File: config.mk
export PLATFORM = asap7
export DESIGN_NAME = lsu
export DESIGN_NICKNAME = d
export VERILOG_FILES = /design/src/rtl/lsu_pkg.sv /design/src/rtl/lsu_align.sv /design/src/rtl/lsu.sv
export SDC_FILE = /design/constraint.sdc
export NUM_CORES = 1
export LEC_CHECK = 0
export BUFFER_PORTS_ARGS = -buffer_cell BUFx2_ASAP7_75t_R
export CELL_PAD_IN_SITES_DETAIL_PLACEMENT = 0
export CELL_PAD_IN_SITES_GLOBAL_PLACEMENT = 1
export CORE_MARGIN = 0.5
export CORE_UTILIZATION = 45
export CORNER = BC
export DETAILED_ROUTE_END_ITERATION = 16
export PLACE_DENSITY_LB_ADDON = 0.15
export SETUP_SLACK_MARGIN = 5.0
export SLEW_MARGIN = 30
export SYNTH_ARGS = -nofsm -noshare
export SYNTH_HDL_FRONTEND = slang
export SYNTH_SLANG_ARGS = --single-unit
File: constraint.sdc
# times in ps, capacitances in fF
create_clock -name clk -period 635 [get_ports clk]
set_clock_uncertainty 15 [all_clocks]
set_input_delay 31.75 -clock clk [delete_from_list [all_inputs] [get_ports clk]]
set_output_delay 31.75 -clock clk [all_outputs]
set_load 0.5 [all_outputs]
File: src/rtl/lsu_pkg.sv
// Shared types for the load/store unit.
// Define LSU_MISALIGN_TRAP_EN to trap misaligned half/word accesses instead of masking them.
package lsu_pkg;

  typedef enum logic [2:0] {
    F3Lb  = 3'b000,
    F3Lh  = 3'b001,
    F3Lw  = 3'b010,
    F3Lbu = 3'b100,
    F3Lhu = 3'b101
  } f3_load_e;

  typedef enum logic [2:0] {
    F3Sb = 3'b000,
    F3Sh = 3'b001,
    F3Sw = 3'b010
  } f3_store_e;

  typedef enum logic [1:0] {
    CauseNone     = 2'd0,
    CauseMisalign = 2'd1,
    CauseTimeout  = 2'd2,
    CauseIllegal  = 2'd3
  } lsu_cause_e;

  typedef enum logic [1:0] {
    StIdle,
    StReq,
    StWait,
    StResp
  } lsu_state_e;

`ifdef LSU_MISALIGN_TRAP_EN
  localparam bit MisalignTrapEn = 1'b1;
`else
  localparam bit MisalignTrapEn = 1'b0;
`endif

endpackage

File: src/rtl/lsu_align.sv
// Combinational byte-lane logic: request checks on the incoming request, store lane/strobe
// formatting and load extraction on the latched request.
module lsu_align
  import lsu_pkg::*;
(
  input  logic        chk_we_i,
  input  logic [2:0]  chk_funct3_i,
  input  logic [1:0]  chk_addr_i,
  output logic        illegal_o,
  output logic        misalign_o,
  input  logic [2:0]  funct3_i,
  input  logic [1:0]  addr_i,
  input  logic [31:0] wdata_i,
  input  logic [31:0] rdata_i,
  output logic [3:0]  wstrb_o,
  output logic [31:0] wdata_o,
  output logic [31:0] rdata_o
);

  logic [1:0]  shamt;
  logic [31:0] lane;

  always_comb begin
    if (chk_we_i) begin
      illegal_o = chk_funct3_i > 3'd2;
    end else begin
      case (chk_funct3_i)
        F3Lb, F3Lh, F3Lw, F3Lbu, F3Lhu: illegal_o = 1'b0;
        default:                        illegal_o = 1'b1;
      endcase
    end
    misalign_o = MisalignTrapEn &&
                 ((chk_funct3_i[1:0] == 2'b01 && chk_addr_i[0]) ||
                  (chk_funct3_i[1:0] == 2'b10 && chk_addr_i != 2'b00));
  end

  always_comb begin
    case (funct3_i)
      F3Sb: begin
        wdata_o = {4{wdata_i[7:0]}};
        wstrb_o = 4'b0001 << addr_i;
      end
      F3Sh: begin
        wdata_o = {2{wdata_i[15:0]}};
        wstrb_o = 4'b0011 << {addr_i[1], 1'b0};
      end
      default: begin
        wdata_o = wdata_i;
        wstrb_o = 4'b1111;
      end
    endcase
  end

  // Offset masked to natural alignment, so misaligned accesses read the aligned container.
  always_comb begin
    case (funct3_i[1:0])
      2'b00:   shamt = addr_i;
      2'b01:   shamt = {addr_i[1], 1'b0};
      default: shamt = 2'b00;
    endcase
    lane = rdata_i >> {shamt, 3'b000};
    case (funct3_i)
      F3Lb:    rdata_o = {{24{lane[7]}}, lane[7:0]};
      F3Lh:    rdata_o = {{16{lane[15]}}, lane[15:0]};
      F3Lbu:   rdata_o = {24'b0, lane[7:0]};
      F3Lhu:   rdata_o = {16'b0, lane[15:0]};
      default: rdata_o = lane;
    endcase
  end

endmodule

File: src/rtl/lsu.sv
// Load/store unit: one bus transaction at a time, request/grant/response bus, single-cycle
// result pulse to writeback. Misalignment trapping is enabled by LSU_MISALIGN_TRAP_EN.
module lsu
  import lsu_pkg::*;
#(
  parameter int unsigned TIMEOUT_CYCLES = 255
) (
  input  logic        clk,
  input  logic        rst_n,
  input  logic        req_valid_i,
  output logic        req_ready_o,
  input  logic        req_we_i,
  input  logic [2:0]  req_funct3_i,
  input  logic [31:0] req_addr_i,
  input  logic [31:0] req_wdata_i,
  input  logic [4:0]  req_rd_i,
  output logic        mem_req_o,
  output logic        mem_we_o,
  output logic [31:0] mem_addr_o,
  output logic [3:0]  mem_wstrb_o,
  output logic [31:0] mem_wdata_o,
  input  logic        mem_gnt_i,
  input  logic        mem_rvalid_i,
  input  logic [31:0] mem_rdata_i,
  output logic        rsp_valid_o,
  output logic [4:0]  rsp_rd_o,
  output logic [31:0] rsp_data_o,
  output logic        rsp_err_o,
  output logic [1:0]  rsp_cause_o
);

  // One extra count of headroom: a grant on the last allowed cycle enters WAIT already expired.
  localparam int unsigned CntW = $clog2(TIMEOUT_CYCLES + 2);
  localparam logic [CntW-1:0] CntMax = CntW'(TIMEOUT_CYCLES);

  lsu_state_e     state_q, state_d;
  logic [CntW-1:0] cnt_q, cnt_d, cnt_inc;
  logic           expired;
  logic           we_q;
  logic [2:0]     f3_q;
  logic [31:0]    addr_q, wdata_q;
  logic [4:0]     rd_q;
  logic [31:0]    data_q, data_d;
  logic           err_q, err_d;
  lsu_cause_e     cause_q, cause_d;

  logic           accept, illegal, misalign;
  logic [3:0]     fmt_wstrb;
  logic [31:0]    fmt_wdata, load_data;
  logic           in_req, in_resp;

  assign accept = (state_q == StIdle) && req_valid_i;

  lsu_align u_align (
    .chk_we_i    (req_we_i),
    .chk_funct3_i(req_funct3_i),
    .chk_addr_i  (req_addr_i[1:0]),
    .illegal_o   (illegal),
    .misalign_o  (misalign),
    .funct3_i    (f3_q),
    .addr_i      (addr_q[1:0]),
    .wdata_i     (wdata_q),
    .rdata_i     (mem_rdata_i),
    .wstrb_o     (fmt_wstrb),
    .wdata_o     (fmt_wdata),
    .rdata_o     (load_data)
  );

  always_comb begin
    state_d = state_q;
    cnt_d   = cnt_q;
    data_d  = data_q;
    err_d   = err_q;
    cause_d = cause_q;
    cnt_inc = cnt_q + CntW'(1);
    expired = cnt_inc >= CntMax;
    unique case (state_q)
      StIdle: begin
        if (req_valid_i) begin
          data_d  = '0;
          err_d   = 1'b0;
          cause_d = CauseNone;
          cnt_d   = '0;
          if (illegal) begin
            state_d = StResp;
            err_d   = 1'b1;
            cause_d = CauseIllegal;
          end else if (misalign) begin
            state_d = StResp;
            err_d   = 1'b1;
            cause_d = CauseMisalign;
          end else begin
            state_d = StReq;
          end
        end
      end
      StReq: begin
        cnt_d = cnt_inc;
        if (mem_gnt_i) begin
          state_d = StWait;
        end else if (expired) begin
          state_d = StResp;
          err_d   = 1'b1;
          cause_d = CauseTimeout;
        end
      end
      StWait: begin
        cnt_d = cnt_inc;
        if (mem_rvalid_i) begin
          state_d = StResp;
          data_d  = we_q ? '0 : load_data;
        end else if (expired) begin
          state_d = StResp;
          err_d   = 1'b1;
          cause_d = CauseTimeout;
        end
      end
      StResp:  state_d = StIdle;
      default: state_d = StIdle;
    endcase
  end

  always_ff @(posedge clk or negedge rst_n) begin
    if (!rst_n) begin
      state_q <= StIdle;
      cnt_q   <= '0;
      data_q  <= '0;
      err_q   <= 1'b0;
      cause_q <= CauseNone;
    end else begin
      state_q <= state_d;
      cnt_q   <= cnt_d;
      data_q  <= data_d;
      err_q   <= err_d;
      cause_q <= cause_d;
    end
  end

  always_ff @(posedge clk or negedge rst_n) begin
    if (!rst_n) begin
      we_q    <= 1'b0;
      f3_q    <= '0;
      addr_q  <= '0;
      wdata_q <= '0;
      rd_q    <= '0;
    end else if (accept) begin
      we_q    <= req_we_i;
      f3_q    <= req_funct3_i;
      addr_q  <= req_addr_i;
      wdata_q <= req_wdata_i;
      rd_q    <= req_rd_i;
    end
  end

  assign in_req  = (state_q == StReq);
  assign in_resp = (state_q == StResp);

  assign req_ready_o = (state_q == StIdle);
  assign mem_req_o   = in_req;
  assign mem_we_o    = in_req && we_q;
  assign mem_addr_o  = in_req ? {addr_q[31:2], 2'b00} : '0;
  assign mem_wstrb_o = (in_req && we_q) ? fmt_wstrb : '0;
  assign mem_wdata_o = (in_req && we_q) ? fmt_wdata : '0;

  assign rsp_valid_o = in_resp;
  assign rsp_rd_o    = in_resp ? rd_q : '0;
  assign rsp_data_o  = in_resp ? data_q : '0;
  assign rsp_err_o   = in_resp && err_q;
  assign rsp_cause_o = in_resp ? cause_q : CauseNone;

endmodule
# [Word-level counts from Yosys, hierarchy flattened]
# Index checks and enable logic that the tools add are counted.
[totals] latch_bits=0 in_bits=110 elab_cells=82 n_memories=0 mem_bits_ro=0 mem_bits_rw=0 regBits=119 out_inout_bits=112
[op_classes] n_mul=0 muxes=36 n_eq_ne=15 add_sub_neg=1 div=0 n_reduce_logical=15 order_cmp=2 bitwise_logic=0 shift=3
[op_table] op="2-to-1 mux 32 bit" count=6
[op_table] op="one-hot mux 32 bit (2 select lines)" count=2
[op_table] op="one-hot mux 32 bit (4 select lines)" count=1
[op_table] op=">> shifter 32 x 5 -> 32 bit" count=1
[op_table] op="2-to-1 mux 2 bit" count=11
[op_table] op="one-hot mux 9 bit (2 select lines)" count=1
[op_table] op="== test 3 bit, second input constant" count=4
[op_table] op="adder 9 x 1 -> 9 bit, second input constant" count=1
[op_table] op=">= comparator 9 x 8 -> 1 bit, second input constant" count=1
[op_table] op="2-to-1 mux 9 bit" count=1
[op_table] op="!= test 2 bit, second input constant" count=4
[op_table] op="one-hot mux 2 bit (4 select lines)" count=1
[op_table] op="one-hot mux 4 bit (2 select lines)" count=1
[op_table] op="2-to-1 mux 1 bit" count=7
[op_table] op="== test 3 x 1 -> 1 bit, second input constant" count=2
[op_table] op="logical NOT 3 bit" count=2
[op_table] op="one-hot mux 2 bit (3 select lines)" count=1
[op_table] op="2-to-1 mux 5 bit" count=1
[op_table] op="OR reduction 5 bit" count=1
[op_table] op="== test 2 x 1 -> 1 bit, second input constant" count=2
[op_table] op="== test 2 bit, second input constant" count=2
[op_table] op="logical NOT 2 bit" count=2
[op_table] op="2-to-1 mux 4 bit" count=1
[op_table] op="one-hot mux 2 bit (2 select lines)" count=1
[op_table] op="other kinds (12)" count=15

# [Depth between registers and ports, before layout]
# Gate-level depths: netlist of the first run.
[logic_depth] depth_word=7 depth_mapped=8 mapped_depth_nobuf=5

# [Hierarchy]
# From an unflattened synthesis of the first run, not the netlist that was laid out.
[hier_totals] hier_cells=828 area_unflattened_um2=106.667
[modules_own_cells] module="lsu" seq_area_each_um2=45.111 instances=1 area_each_um2=88.515 cells_per_inst=636
[modules_own_cells] module="lsu_align" seq_area_each_um2=0.000 instances=1 area_each_um2=18.152 cells_per_inst=192

# [Least setup slack after synthesis of the first run]
# OpenSTA, ideal clock, no wires.
[synth_path] path_type="register to output" startpoint="register state_q[1]" endpoint="output port mem_wdata_o[24]" n_path_buf=3 t_arrival_ps=177.5 t_required_ps=588.2 stages_incl_launch_ff=8 setup_slack_ps=410.8 path_cell_list="DFFASRHQNx1 BUFx2 INVx1 OR2x2 BUFx2 NOR2x1 BUFx2 OA211x2"
[synth_between] elab_chain_cells=3
[synth_lines] item="from (decl)" line_no="lsu.sv:36" rtl="lsu_state_e state_q, state_d;"
[synth_lines] item="from (signal assigned)" line_no="lsu.sv:125" rtl="state_q <= StIdle;"
[synth_lines] item="from (signal assigned)" line_no="lsu.sv:131" rtl="state_q <= state_d;"
[synth_lines] item="== test 2 x 1 -> 1 bit" line_no="lsu.sv:155" rtl="assign in_req = (state_q == StReq);"
[synth_lines] item="logical AND 1 bit" line_no="lsu.sv:163" rtl="assign mem_wdata_o = (in_req && we_q) ? fmt_wdata : '0;"
[synth_lines] item="2-to-1 mux 32 bit" line_no="lsu.sv:163"
[synth_lines] item="to (decl)" line_no="lsu.sv:21" rtl="output logic [31:0] mem_wdata_o,"
# No other way between the ends.

# [Worst setup path in the final report of the first run]
[layout_path] startpoint="register state_q[1]" endpoint="output port mem_wdata_o[9]"
# The elaborated chain is that of the path after synthesis.

==> results of run 1 <==
cell type report:
type	count	area [µm²]	share of cell area
Inverter	64	2.84	0.0194
Timing Repair Buffer	501	37.2	0.253
Tie cell	121	5.29	0.0360
Tap cell	110	3.21	0.0218
Clock buffer	23	4.49	0.0306
Sequential cell	119	45.1	0.307
Multi-Input combinational cell	491	48.0	0.327
Clock inverter	9	0.758	0.00516
kinds of logic (layout without fill, tap and decap cells):
family          Yosys count  count (layout)  share of synthesized area
compound gates          231             231                      0.247
xor+xnor                  2               2                    0.00319
buf+inv                 124             597                     0.0740
flops                   119             119                      0.449
other cells               2             121                   0.000870
simple gates            258             258                      0.226
sequential cells by signal, indices dropped and copies added, names as in the netlist:
name / count
we_q: 1
state_q: 2
addr_q: 32
f3_q: 3
rd_q: 5
cnt_q: 9
err_q: 1
data_q: 32
wdata_q: 32
cause_q: 2
final timing paths:
| check | startpoint | end | slack, ps | cells past startpoint |
|---|---|---|---|---|
| worst max-delay path | state_q[1]$_DFFE_PN0P_ | mem_wdata_o[9] | 190 | 5 |
| worst min-delay path | rst_n | wdata_q[26]$_DFFE_PN0P_ | 1 | 4 |
| worst max register to register | f3_q[1]$_DFFE_PN0P_ | data_q[29]$_DFFE_PN0P_ | 253 | 6 |
| worst min register to register | cause_q[1]$_DFFE_PN0P_ | cause_q[1]$_DFFE_PN0P_ | 26 | 1 |
| max in group asynchronous | rst_n | data_q[16]$_DFFE_PN0P_ | 531 | 4 |
| min in group clk | req_addr_i[28] | addr_q[28]$_DFFE_PN0P_ | 2 | 5 |
Yosys cell counts, drive strengths merged:
library cell / number
AO21: 127
OA21: 27
AOI21: 3
NOR2: 136
OAI21: 6
DFFASRHQN: 119
AND5: 1
AND2: 44
AO31: 1
INV: 64
BUF: 60
AO221: 1
TIELO: 1
OR5: 1
OR3: 7
AO211: 7
AO222: 15
XOR2: 1
AND3: 17
OR4: 2
OA211: 25
AO32: 11
AND4: 7
AO22: 7
OAI22: 1
NAND2: 30
TIEHI: 1
OR2: 13
XNOR2: 1
through the flow:
stage	hold WS, ps	area, µm²	total power (µW)	instances	setup WS [ps]
after CTS	-21.3	144	1790	1395	191
after floorplan	-0.153	106	1210	855	411
after detailed placement	26.2	121	1340	1129	256
after global routing	0.126	147	1870	1438	170
after global placement	26.0	121	1340	1125	258
final	0.982	147	1810	1438	190
placed cells by master, fill, tap and decap left out, types with 4 or more instances in the layout:
cell,Yosys,routed
OA21x2,27,27
BUFx10,0,16
NAND2x1,30,30
DFFASRHQNx1,119,119
AO21x1,127,127
AO222x2,15,15
TIEHIx1,1,119
NOR2x1,136,136
OAI21x1,6,6
AND3x1,17,16
BUFx2,57,496
OA211x2,25,25
OR3x1,7,7
INVx1,63,63
INVx4,1,4
AO32x1,11,11
OR2x2,13,13
INVx3,0,4
AO211x2,7,7
AND2x2,44,44
AO22x1,7,7
AND4x1,7,7
worst register-to-register path, delay by kind of cell (launching register included):
kind            cells  stage delay, ps
compound gates      2              73
buf+inv             2              83
simple gates        2             104
flops               1             103
power breakdown:
group	switching, µW	internal (µW)	leakage, µW	total, µW
clock network	129	204	0.00479	333
logic	408	479	0.0573	888
registers	145	445	0.0133	590
total	682	1130	0.0754	1810
layer usage:
metal | share of wire | vias up | routed length, µm
M4 | 0.099 | 156 | 254
M7 | 0 | - | 0
M1 | - | 3519 | -
M2 | 0.37 | 4880 | 962
M6 | 0 | 0 | 0
M5 | 0.040 | 2 | 104
M3 | 0.49 | 611 | 1250
what timing repair did:
item	4_1_cts	5_1_grt
hold buffers	234	43
endpoints found under the setup margin	0	0
hold endpoints to repair	162	39
resized for setup	0	0
==> results.md, run 1 <==
* RePlAce Congestion at 0.577
* Total GRT Usage at 0.124
* Post-layout utilization of the core at 0.664
* GR peak layer: M2
* Final wirelength at around 2600 µm
* Worst setup EP type: primary output
* RSZ-0062 raised after global routing: no
* M3 Use GR at 0.242
* Period utilisation layout at 0.701
* Req. time, crit path at around 590 ps
* Slowest stage delay, CP at about 98 ps
* Top-area cell type share of the netlist area at 0.449
* CORE AREA at ~220 µm²
* DIE WIDTH at around 16 µm
* Power per Cell Area at roughly 12000 nW/µm²
* Clock Latency Late Sink at between 60 and 70 ps
* Max-Cap Viols at 0
* Grt total ovfl at 0
* CTS buffer count at 17
* Syn-to-layout area delta at 46.1%
* Post-Syn Area per Cell at between 0.1 and 0.15 µm²
* Clock-pin transition on the worst setup and hold timing paths at between 10 and 15 ps
* Yosys top cell by area: DFFASRHQNx1
* WP buf/inv at 2
* Port Buf Inserts at about 220
* Max Freq at about 2200 MHz
* Worst Hold Class: input port to async pin
* Delay-heaviest family, CP: simple AND/OR/NAND/NOR gates
* Unique masters post-synth at 31
* Crit-path slowest cell: NOR2x1
* Clock tree buffer depth at 2
* WL/cell at ~1.8 µm
* Final Slew Violations at 0
* Largest net degree at the start of global routing at 66
* Layout cell share with drive strength beyond 1 at 0.504
* M4 usage at 0.0417
* Crit-path cells: INVx1, OR2x2, NOR2x1, OA211x2, BUFx2
* DRC viols at 0
* FF+latch count, synth at about 120
* Maximum VDD drop at ~3.3 mV
* Leak Pwr at roughly 0.075 µW
* Nets at between 1000 and 1500
* H-tree depth at 4
* Post-CTS Setup Bufs at 0
* Startpoint Class: flop
* Max_slew headroom at 0.315
* Number of global-route vias before repair at between 8000 and 9000
* Avg Vias per Cell at approximately 6.4
* Status: completed
* Top post-synthesis cells by area: DFFASRHQNx1, NOR2x1, AO21x1
* Crit Path Class: flop to primary output
* 1st-pass router iterations at 4
* CTS tree: done
* Setup TNS at 0 ps
* Area of the mapped netlist at between 100 and 150 µm²
* First-pass GRT wire length at between 3000 and 4000 µm
* Initial core utilization at 0.454
* Die Area at between 200 and 300 µm²
* Critical path arrival at 398 ps
* FP Rows at 55
* Vias at just over 9000
* Clock Sinks at between 100 and 150
* Yosys warns at 1
* Number of antenna diodes at 0
* Final min period at between 400 and 500 ps
* Seq/Total Area, Yosys at 0.449
* HPWL after DPL at approximately 1700 µm
* CTS Root Cell: BUFx4
* Finish-stage setup viols at 0
* M2 Track Usage GR at 0.288
* Worst-Margin Slew at around 220 ps
* Syn Inst Count at 736
* DRT antenna net count at 0
* I/O pins at roughly 220
* DRT iter0 DRCs at around 270
* DIE HEIGHT at 15.9 µm
* Final Hold Vio Count at 0
* CP max FO at 37
* Filler cells at between 1000 and 1500
Power figures use the tool's default switching activity.
==> inputs of run 2 (changes only) <==
--- a/config.mk
+++ b/config.mk
@@ -5,11 +5,12 @@
 export SDC_FILE = /design/constraint.sdc
 export NUM_CORES = 1
 export LEC_CHECK = 0
+export ABC_AREA = 1
 export BUFFER_PORTS_ARGS = -buffer_cell BUFx2_ASAP7_75t_R
 export CELL_PAD_IN_SITES_DETAIL_PLACEMENT = 0
 export CELL_PAD_IN_SITES_GLOBAL_PLACEMENT = 1
 export CORE_MARGIN = 0.5
-export CORE_UTILIZATION = 45
+export CORE_UTILIZATION = 38
 export CORNER = BC
 export DETAILED_ROUTE_END_ITERATION = 16
 export PLACE_DENSITY_LB_ADDON = 0.15
==> constraint.sdc (replaced) <==
# times in ps, capacitances in fF
create_clock -name clk -period 370 [get_ports clk]
set_clock_uncertainty 15 [all_clocks]
set_input_delay 18.5 -clock clk [delete_from_list [all_inputs] [get_ports clk]]
set_output_delay 18.5 -clock clk [all_outputs]
set_load 0.5 [all_outputs]
==> run 2 against run 1 <==
  * The flow now finishes with violations (negative hold slack)
  * Utilization is 5.9 points lower
  * Sequential share of layout area fell by 3.5 points
  * Register-to-register slack worse by 200 ps
  * Sequential power grew 62%
  * Global-route usage fell by 2.3 points
  * Design area grew 13%
  * Setup slack lost 150 ps
  * Synthesized cell count grew 9.4%
==> results.md, run 2 <==
* Dpl cell area at between 100 and 150 µm²
* Max-Cap Viols at 0
* Final Slew Violations at 0
* Failing checks: negative hold slack
* Total GRT Usage at 0.102
* Yosys top cell by area: DFFASRHQNx1
* CTS Root Cell: BUFx4
* Filler cells at approximately 1500
* Worst-Margin Slew at around 170 ps
* DRC viols at 0
* Post-synth top cells: NOR2x1, DFFASRHQNx1, INVx1, AO21x1, AND2x2
* Post-Syn Area per Cell at roughly 0.13 µm²
* Critical path arrival at slightly below 300 ps
* Most frequent cell after synthesis: NOR2x1
* Top post-synthesis cells by area: DFFASRHQNx1, NOR2x1, AO21x1
* Reg2reg start: state_q[1]$_DFFE_PN0P_
* Status: complete, but fails checks
* Setup TNS at 0 ps
* Worst Hold Class: input port to async pin
* Max_slew headroom at 0.480
* Initial core utilization at 0.387
* FF+latch count, synth at about 120
* Grt total ovfl at 0
* Clock Latency Late Sink at ~62 ps
* Clock Sinks at 119
* Nets at approximately 1700
* Leak Pwr at 0.0871 µW
* Vias at ~10000
* Yosys warns at 1
* Port Buf Inserts at between 200 and 250
* Die Area at 313 µm²
* Period utilisation layout at 0.884
* Register area at between 40 and 50 µm²
* FF-to-FF End: addr_q[22]$_DFFE_PN0P_
* Final hold slack at -0.0684 ps
* Finish-stage setup viols at 0
* CP max FO at 20
* R2r worst-path depth at 6
* Async SR Flop Fraction at 1.00
* Max Freq at around 3100 MHz
* Avg Vias per Cell at around 6
* Most common cell after layout, fill and taps aside: BUFx2
* 1st-pass router iterations at 4
* Post-route cell area at between 150 and 200 µm²
* CTS buffer count at 17
* I/O pins at between 200 and 250
* HPWL after DPL at about 1800 µm
* Final min period at between 300 and 400 ps
* RePlAce Congestion at approximately 0.56
* Req. time, crit path at 337 ps
* First-pass GRT wire length at ~4200 µm
* Final wirelength at 2820 µm
* H-tree depth at 4
* Area of the mapped netlist at about 110 µm²
* Layout cell share with drive strength beyond 1 at 0.531
* Largest net degree at the start of global routing at just under 90
* Syn Inst Count at a little over 800
* Clock tree buffer depth at 2
* Unique masters post-synth at 34
* Worst setup EP type: primary output
* CORE AREA at ~270 µm²
* DRT iter0 DRCs at 98
* Maximum VDD drop at 8.00 mV
* Commonest register cell after synthesis: DFFASRHQNx1
* Final Hold Vio Count at 2
* Number of global-route vias before repair at between 8000 and 9000
* Area of the multi-input gates at just over 50 µm²
* Crit Path Class: flop to primary output
* Largest regs: addr_q (32), data_q (32), wdata_q (32)
* Number of antenna diodes at 0
* Startpoint Class: flop
* Power per Cell Area at between 20000 and 25000 nW/µm²
* Seq/Total Area, Yosys at 0.426
* Top-area cell type share of the netlist area at 0.426
* FF-to-FF setup slack at approximately 51 ps
* Most frequent cells in the layout: BUFx2, NOR2x1, DFFASRHQNx1, TIEHIx1, INVx1
* FP Rows at a little over 60
* Clock-pin transition on the worst setup and hold timing paths at between 10 and 15 ps
* Pwr Total at approximately 3400 µW
* DIE WIDTH at between 15 and 20 µm
* RSZ-0062 raised after global routing: no
* WL/cell at 1.67 µm
* DRT antenna net count at 0
* DIE HEIGHT at ~18 µm
* Syn-to-layout area delta at 56.3%
* CTS tree: done
run 2: cell types whose count changed after synthesis, moves of 12 or more:
cell	change
AND2x2	+29
AO21x1	-35
AO222x2	-15
AOI21x1	+12
BUFx2	-13
INVx1	+36
NAND2x1	+30
NAND2x2	+12
OA211x2	-17
OAI21x1	+33
OAI22x1	+13
OR2x2	-12
run 2: report_power, final:
part / switching (µW) / internal (µW) / leakage (µW)
Sequential: 185 / 773 / 0.0132
Combinational: 919 / 908 / 0.0691
Clock: 247 / 334 / 0.00487
Total: 1350 / 2020 / 0.0871
run 2: what timing repair did:
| action | in CTS | in global routing |
|---|---|---|
| setup buffers | 0 | 0 |
| endpoints found under the hold margin | 145 | 114 |
| gates resized for setup | 0 | 0 |
| hold buffers | 254 | 182 |
run 2: kinds of logic (layout without fill, tap and decap cells):
logic type | Yosys count | count (layout) | synth area share
buffers and inverters | 152 | 798 | 0.0834
other | 2 | 121 | 0.000826
AND/OR/NAND/NOR | 311 | 311 | 0.270
AO/OA/AOI/OAI | 219 | 219 | 0.216
XOR/XNOR | 2 | 2 | 0.00303
flip-flops | 119 | 119 | 0.426
run 2: critical path, cell delays in order (launching register included):
cell and delay [ps]:
DFFASRHQNx1 59, AND2x2 46, INVx1 59, AO21x1 28, AND2x2 15, BUFx2 13
run 2: per-stage QoR:
step,util,setup WS (ps),std cells,hold WS [ps]
2_1_floorplan,-,129,924,-13.4
3_3_place_gp,0.465,91.8,1224,14.3
3_5_place_dp,0.465,88.7,1224,13.8
4_1_cts,0.556,43.8,1510,-30.9
5_1_grt,0.604,31.0,1692,0.00578
6_report,0.604,42.8,1692,-0.0684
run 2: worst max-delay path by stage:
stage                                 from                      to  slack (ps)  depth (start not counted)
global placement    state_q[1]$_DFFE_PN0P_       err_q$_DFFE_PN0P_          92                          8
global route           f3_q[1]$_DFFE_PN0P_         mem_wdata_o[12]          31                          5
finish                 f3_q[1]$_DFFE_PN0P_         mem_wdata_o[12]          43                          5
detailed placement     f3_q[1]$_DFFE_PN0P_  data_q[21]$_DFFE_PN0P_          89                          8
CTS                    f3_q[1]$_DFFE_PN0P_         mem_wdata_o[11]          44                          5
floorplan            addr_q[1]$_DFFE_PN0P_  data_q[18]$_DFFE_PN0P_         129                          9
run 2: layer usage:
layer	vias up	wire [µm]	GRT usage
M3	634	1420	0.206
M6	0	0	0
M7	-	0	0
M4	129	256	0.0352
M2	5321	1070	0.233
M1	3944	-	-
M5	0	71	0.0250
run 2: layout make-up:
| class | count | share of cell area |
|---|---|---|
| Multi-Input combinational cell | 532 | 0.314 |
| Timing Repair Buffer | 664 | 0.294 |
| Sequential cell | 119 | 0.272 |
| Tie cell | 121 | 0.0320 |
| Inverter | 102 | 0.0276 |
| Clock buffer | 20 | 0.0246 |
| Tap cell | 122 | 0.0215 |
| Clock inverter | 12 | 0.0137 |
==> inputs of run 3 (changes only) <==
--- a/config.mk
+++ b/config.mk
@@ -7,11 +7,13 @@
 export LEC_CHECK = 0
 export ABC_AREA = 1
 export BUFFER_PORTS_ARGS = -buffer_cell BUFx2_ASAP7_75t_R
+export CAP_MARGIN = 15
 export CELL_PAD_IN_SITES_DETAIL_PLACEMENT = 0
 export CELL_PAD_IN_SITES_GLOBAL_PLACEMENT = 1
 export CORE_MARGIN = 0.5
-export CORE_UTILIZATION = 38
+export CORE_UTILIZATION = 42
 export CORNER = BC
+export CTS_CLUSTER_DIAMETER = 10
 export DETAILED_ROUTE_END_ITERATION = 16
 export PLACE_DENSITY_LB_ADDON = 0.15
 export SETUP_SLACK_MARGIN = 5.0
==> constraint.sdc (replaced) <==
# times in ps, capacitances in fF
create_clock -name clk -period 310 [get_ports clk]
set_clock_uncertainty 15 [all_clocks]
set_input_delay 15.5 -clock clk [delete_from_list [all_inputs] [get_ports clk]]
set_output_delay 15.5 -clock clk [all_outputs]
set_load 0.5 [all_outputs]
==> run 3 against run 2 <==
  * The run still ends with negative hold slack unresolved
  * Utilization rose by 7.9 points
  * Critical path depth rose by 1
  * Worst hold slack got worse by 3.1 ps
  * Largest power group unchanged
==> results.md, run 3 (synthesis results as in run 2) <==
* Worst-Margin Slew at about 190 ps
* Clock Latency Late Sink at 63 ps
* DRT iter0 DRCs at 138
* DIE HEIGHT at around 17 µm
* Worst setup EP type: primary output
* Pwr Total at about 4000 µW
* Most common cell after layout, fill and taps aside: BUFx2
* Req. time, crit path at around 280 ps
* Largest regs: addr_q (32), data_q (32), wdata_q (32)
* Dpl cell area at roughly 130 µm²
* Final wirelength at 3040 µm
* Nets at 1732
* Number of global-route vias before repair at approximately 9000
* I/O pins at 222
* Worst Hold Class: input port to async pin
* 1st-pass router iterations at 4
* Routed wl M4 at 300 µm
* Avg Vias per Cell at a little under 6
* HPWL after DPL at between 1500 and 2000 µm
* Maximum VDD drop at between 7 and 8 mV
* Max_slew headroom at 0.419
* Crit Path Class: flop to primary output
* Setup TNS at 0 ps
* RePlAce Congestion at just under 0.6
* CORE AREA at between 200 and 250 µm²
* CTS Root Cell: BUFx4
* Period utilisation layout at 0.928
* Final min period at ~290 ps
* Power per Cell Area at between 20000 and 25000 nW/µm²
* CTS tree: done
* Max Freq at 3470 MHz
* Startpoint Class: flop
* Max-Cap Viols at 0
* Comb pwr share at 0.556
* Sw power at between 1500 and 2000 µW
* Int Power at about 2500 µW
* WL/cell at about 1.7 µm
* Failing checks: negative hold slack
* Layout cell share with drive strength beyond 1 at 0.551
* Post-CTS Setup Bufs at 0
* Syn-to-layout area delta at 60.0%
* DRC viols at 0
* DRT antenna net count at 0
* Vias at between 10000 and 15000
* Clock tree buffer depth at 2
* Reg power frac at 0.279
* Largest net degree at the start of global routing at 84
* M3 WL post-DR at 1620 µm
* CP max FO at 11
* First-pass GRT wire length at between 4000 and 5000 µm
* DIE WIDTH at 16.9 µm
* FP Rows at 58
* M2 wire length at slightly above 1000 µm
* Final Slew Violations at 0
* Port Buf Inserts at between 200 and 250
* Leak Pwr at approximately 0.091 µW
* Final Hold Vio Count at 2
* H-tree depth at 4
* Critical path arrival at 257 ps
* Post-route cell area at roughly 170 µm²
* Clock share of power at 0.165
* Switching part of the total at 0.400
* Initial core utilization at 0.427
* FF-to-FF setup slack at about 28 ps
* Clock Sinks at roughly 120
* Final hold slack at -3.15 ps
* Total GRT Usage at 0.112
* Clock-pin transition on the worst setup and hold timing paths at 13 ps
* Grt total ovfl at 0
* Most frequent cells in the layout: BUFx2, NOR2x1, DFFASRHQNx1, TIEHIx1, INVx1
* CTS buffer count at 17
* Number of antenna diodes at 0
* RSZ-0062 raised after global routing: no
* Status: complete, but fails checks
* Finish-stage setup viols at 0
* Die Area at approximately 280 µm²
## run 3: cell types whose count changed in the layout (fill, tap and decap cells not counted), sizes merged
cell	delta
INV	+3
BUF	+66
CKINVDC	-4
## run 3: timing repair
| action | 4_1_cts | 5_1_grt |
|---|---|---|
| setup endpoints to repair | 8 | 7 |
| gates resized for setup | 1 | 1 |
| hold buffers | 253 | 239 |
| endpoints found under the hold margin | 162 | 110 |
## run 3: final cells by class
type                    count  area [µm²]
well taps                 116        3.38
flip-flops and latches    119        45.1
clock buffers              21        4.13
repair buffers            729        53.7
tie cells                 121        5.29
multi-input cells         532        52.0
inverters                 102        4.58
clock inverters            11        1.22
fillers                  1363        78.4
## run 3: worst max-delay path, cell delays in order (launching register included)
cell and delay [ps]:
DFFASRHQNx1 65, INVx1 20, NOR2x1 18, INVx2 29, BUFx3 30, NOR2x1 11
BUFx2 15
## run 3: path summary, 6_finish.rpt
path,cells past startpoint,end,startpoint
max,6,mem_addr_o[15],state_q[1]$_DFFE_PN0P_
min,5,cnt_q[4]$_DFFE_PN0P_,rst_n
max reg2reg,5,data_q[1]$_DFFE_PN0P_,state_q[1]$_DFFE_PN0P_
min reg2reg,1,cause_q[0]$_DFFE_PN0P_,cause_q[0]$_DFFE_PN0P_
max in group asynchronous,5,wdata_q[15]$_DFFE_PN0P_,rst_n
min in group clk,6,wdata_q[11]$_DFFE_PN0P_,req_wdata_i[11]
## run 3: per-layer routing
metal,up-vias,GRT usage,share of wire
M4,128,0.0334,0.099
M5,0,0.0264,0.026
M2,5560,0.257,0.34
M7,-,0,0
M1,4074,-,-
M6,0,0,0
M3,680,0.232,0.53
## run 3: metrics by stage
stage          utilization  setup WS [ps]  cells
5_1_grt              0.684           10.8   1751
6_report             0.684           22.2   1751
2_1_floorplan            -           68.5    924
3_3_place_gp         0.517           47.4   1227
3_5_place_dp         0.517           45.3   1227
4_1_cts              0.613           12.2   1512
## run 3: power by group through the flow
stage	Clock [µW]	Combinational [µW]	Sequential, µW
floorplan	0	1540	1110
global placement	0	1810	1150
detailed placement	0	1820	1140
CTS	681	2110	1140
global route	700	2380	1160
finish	675	2280	1140
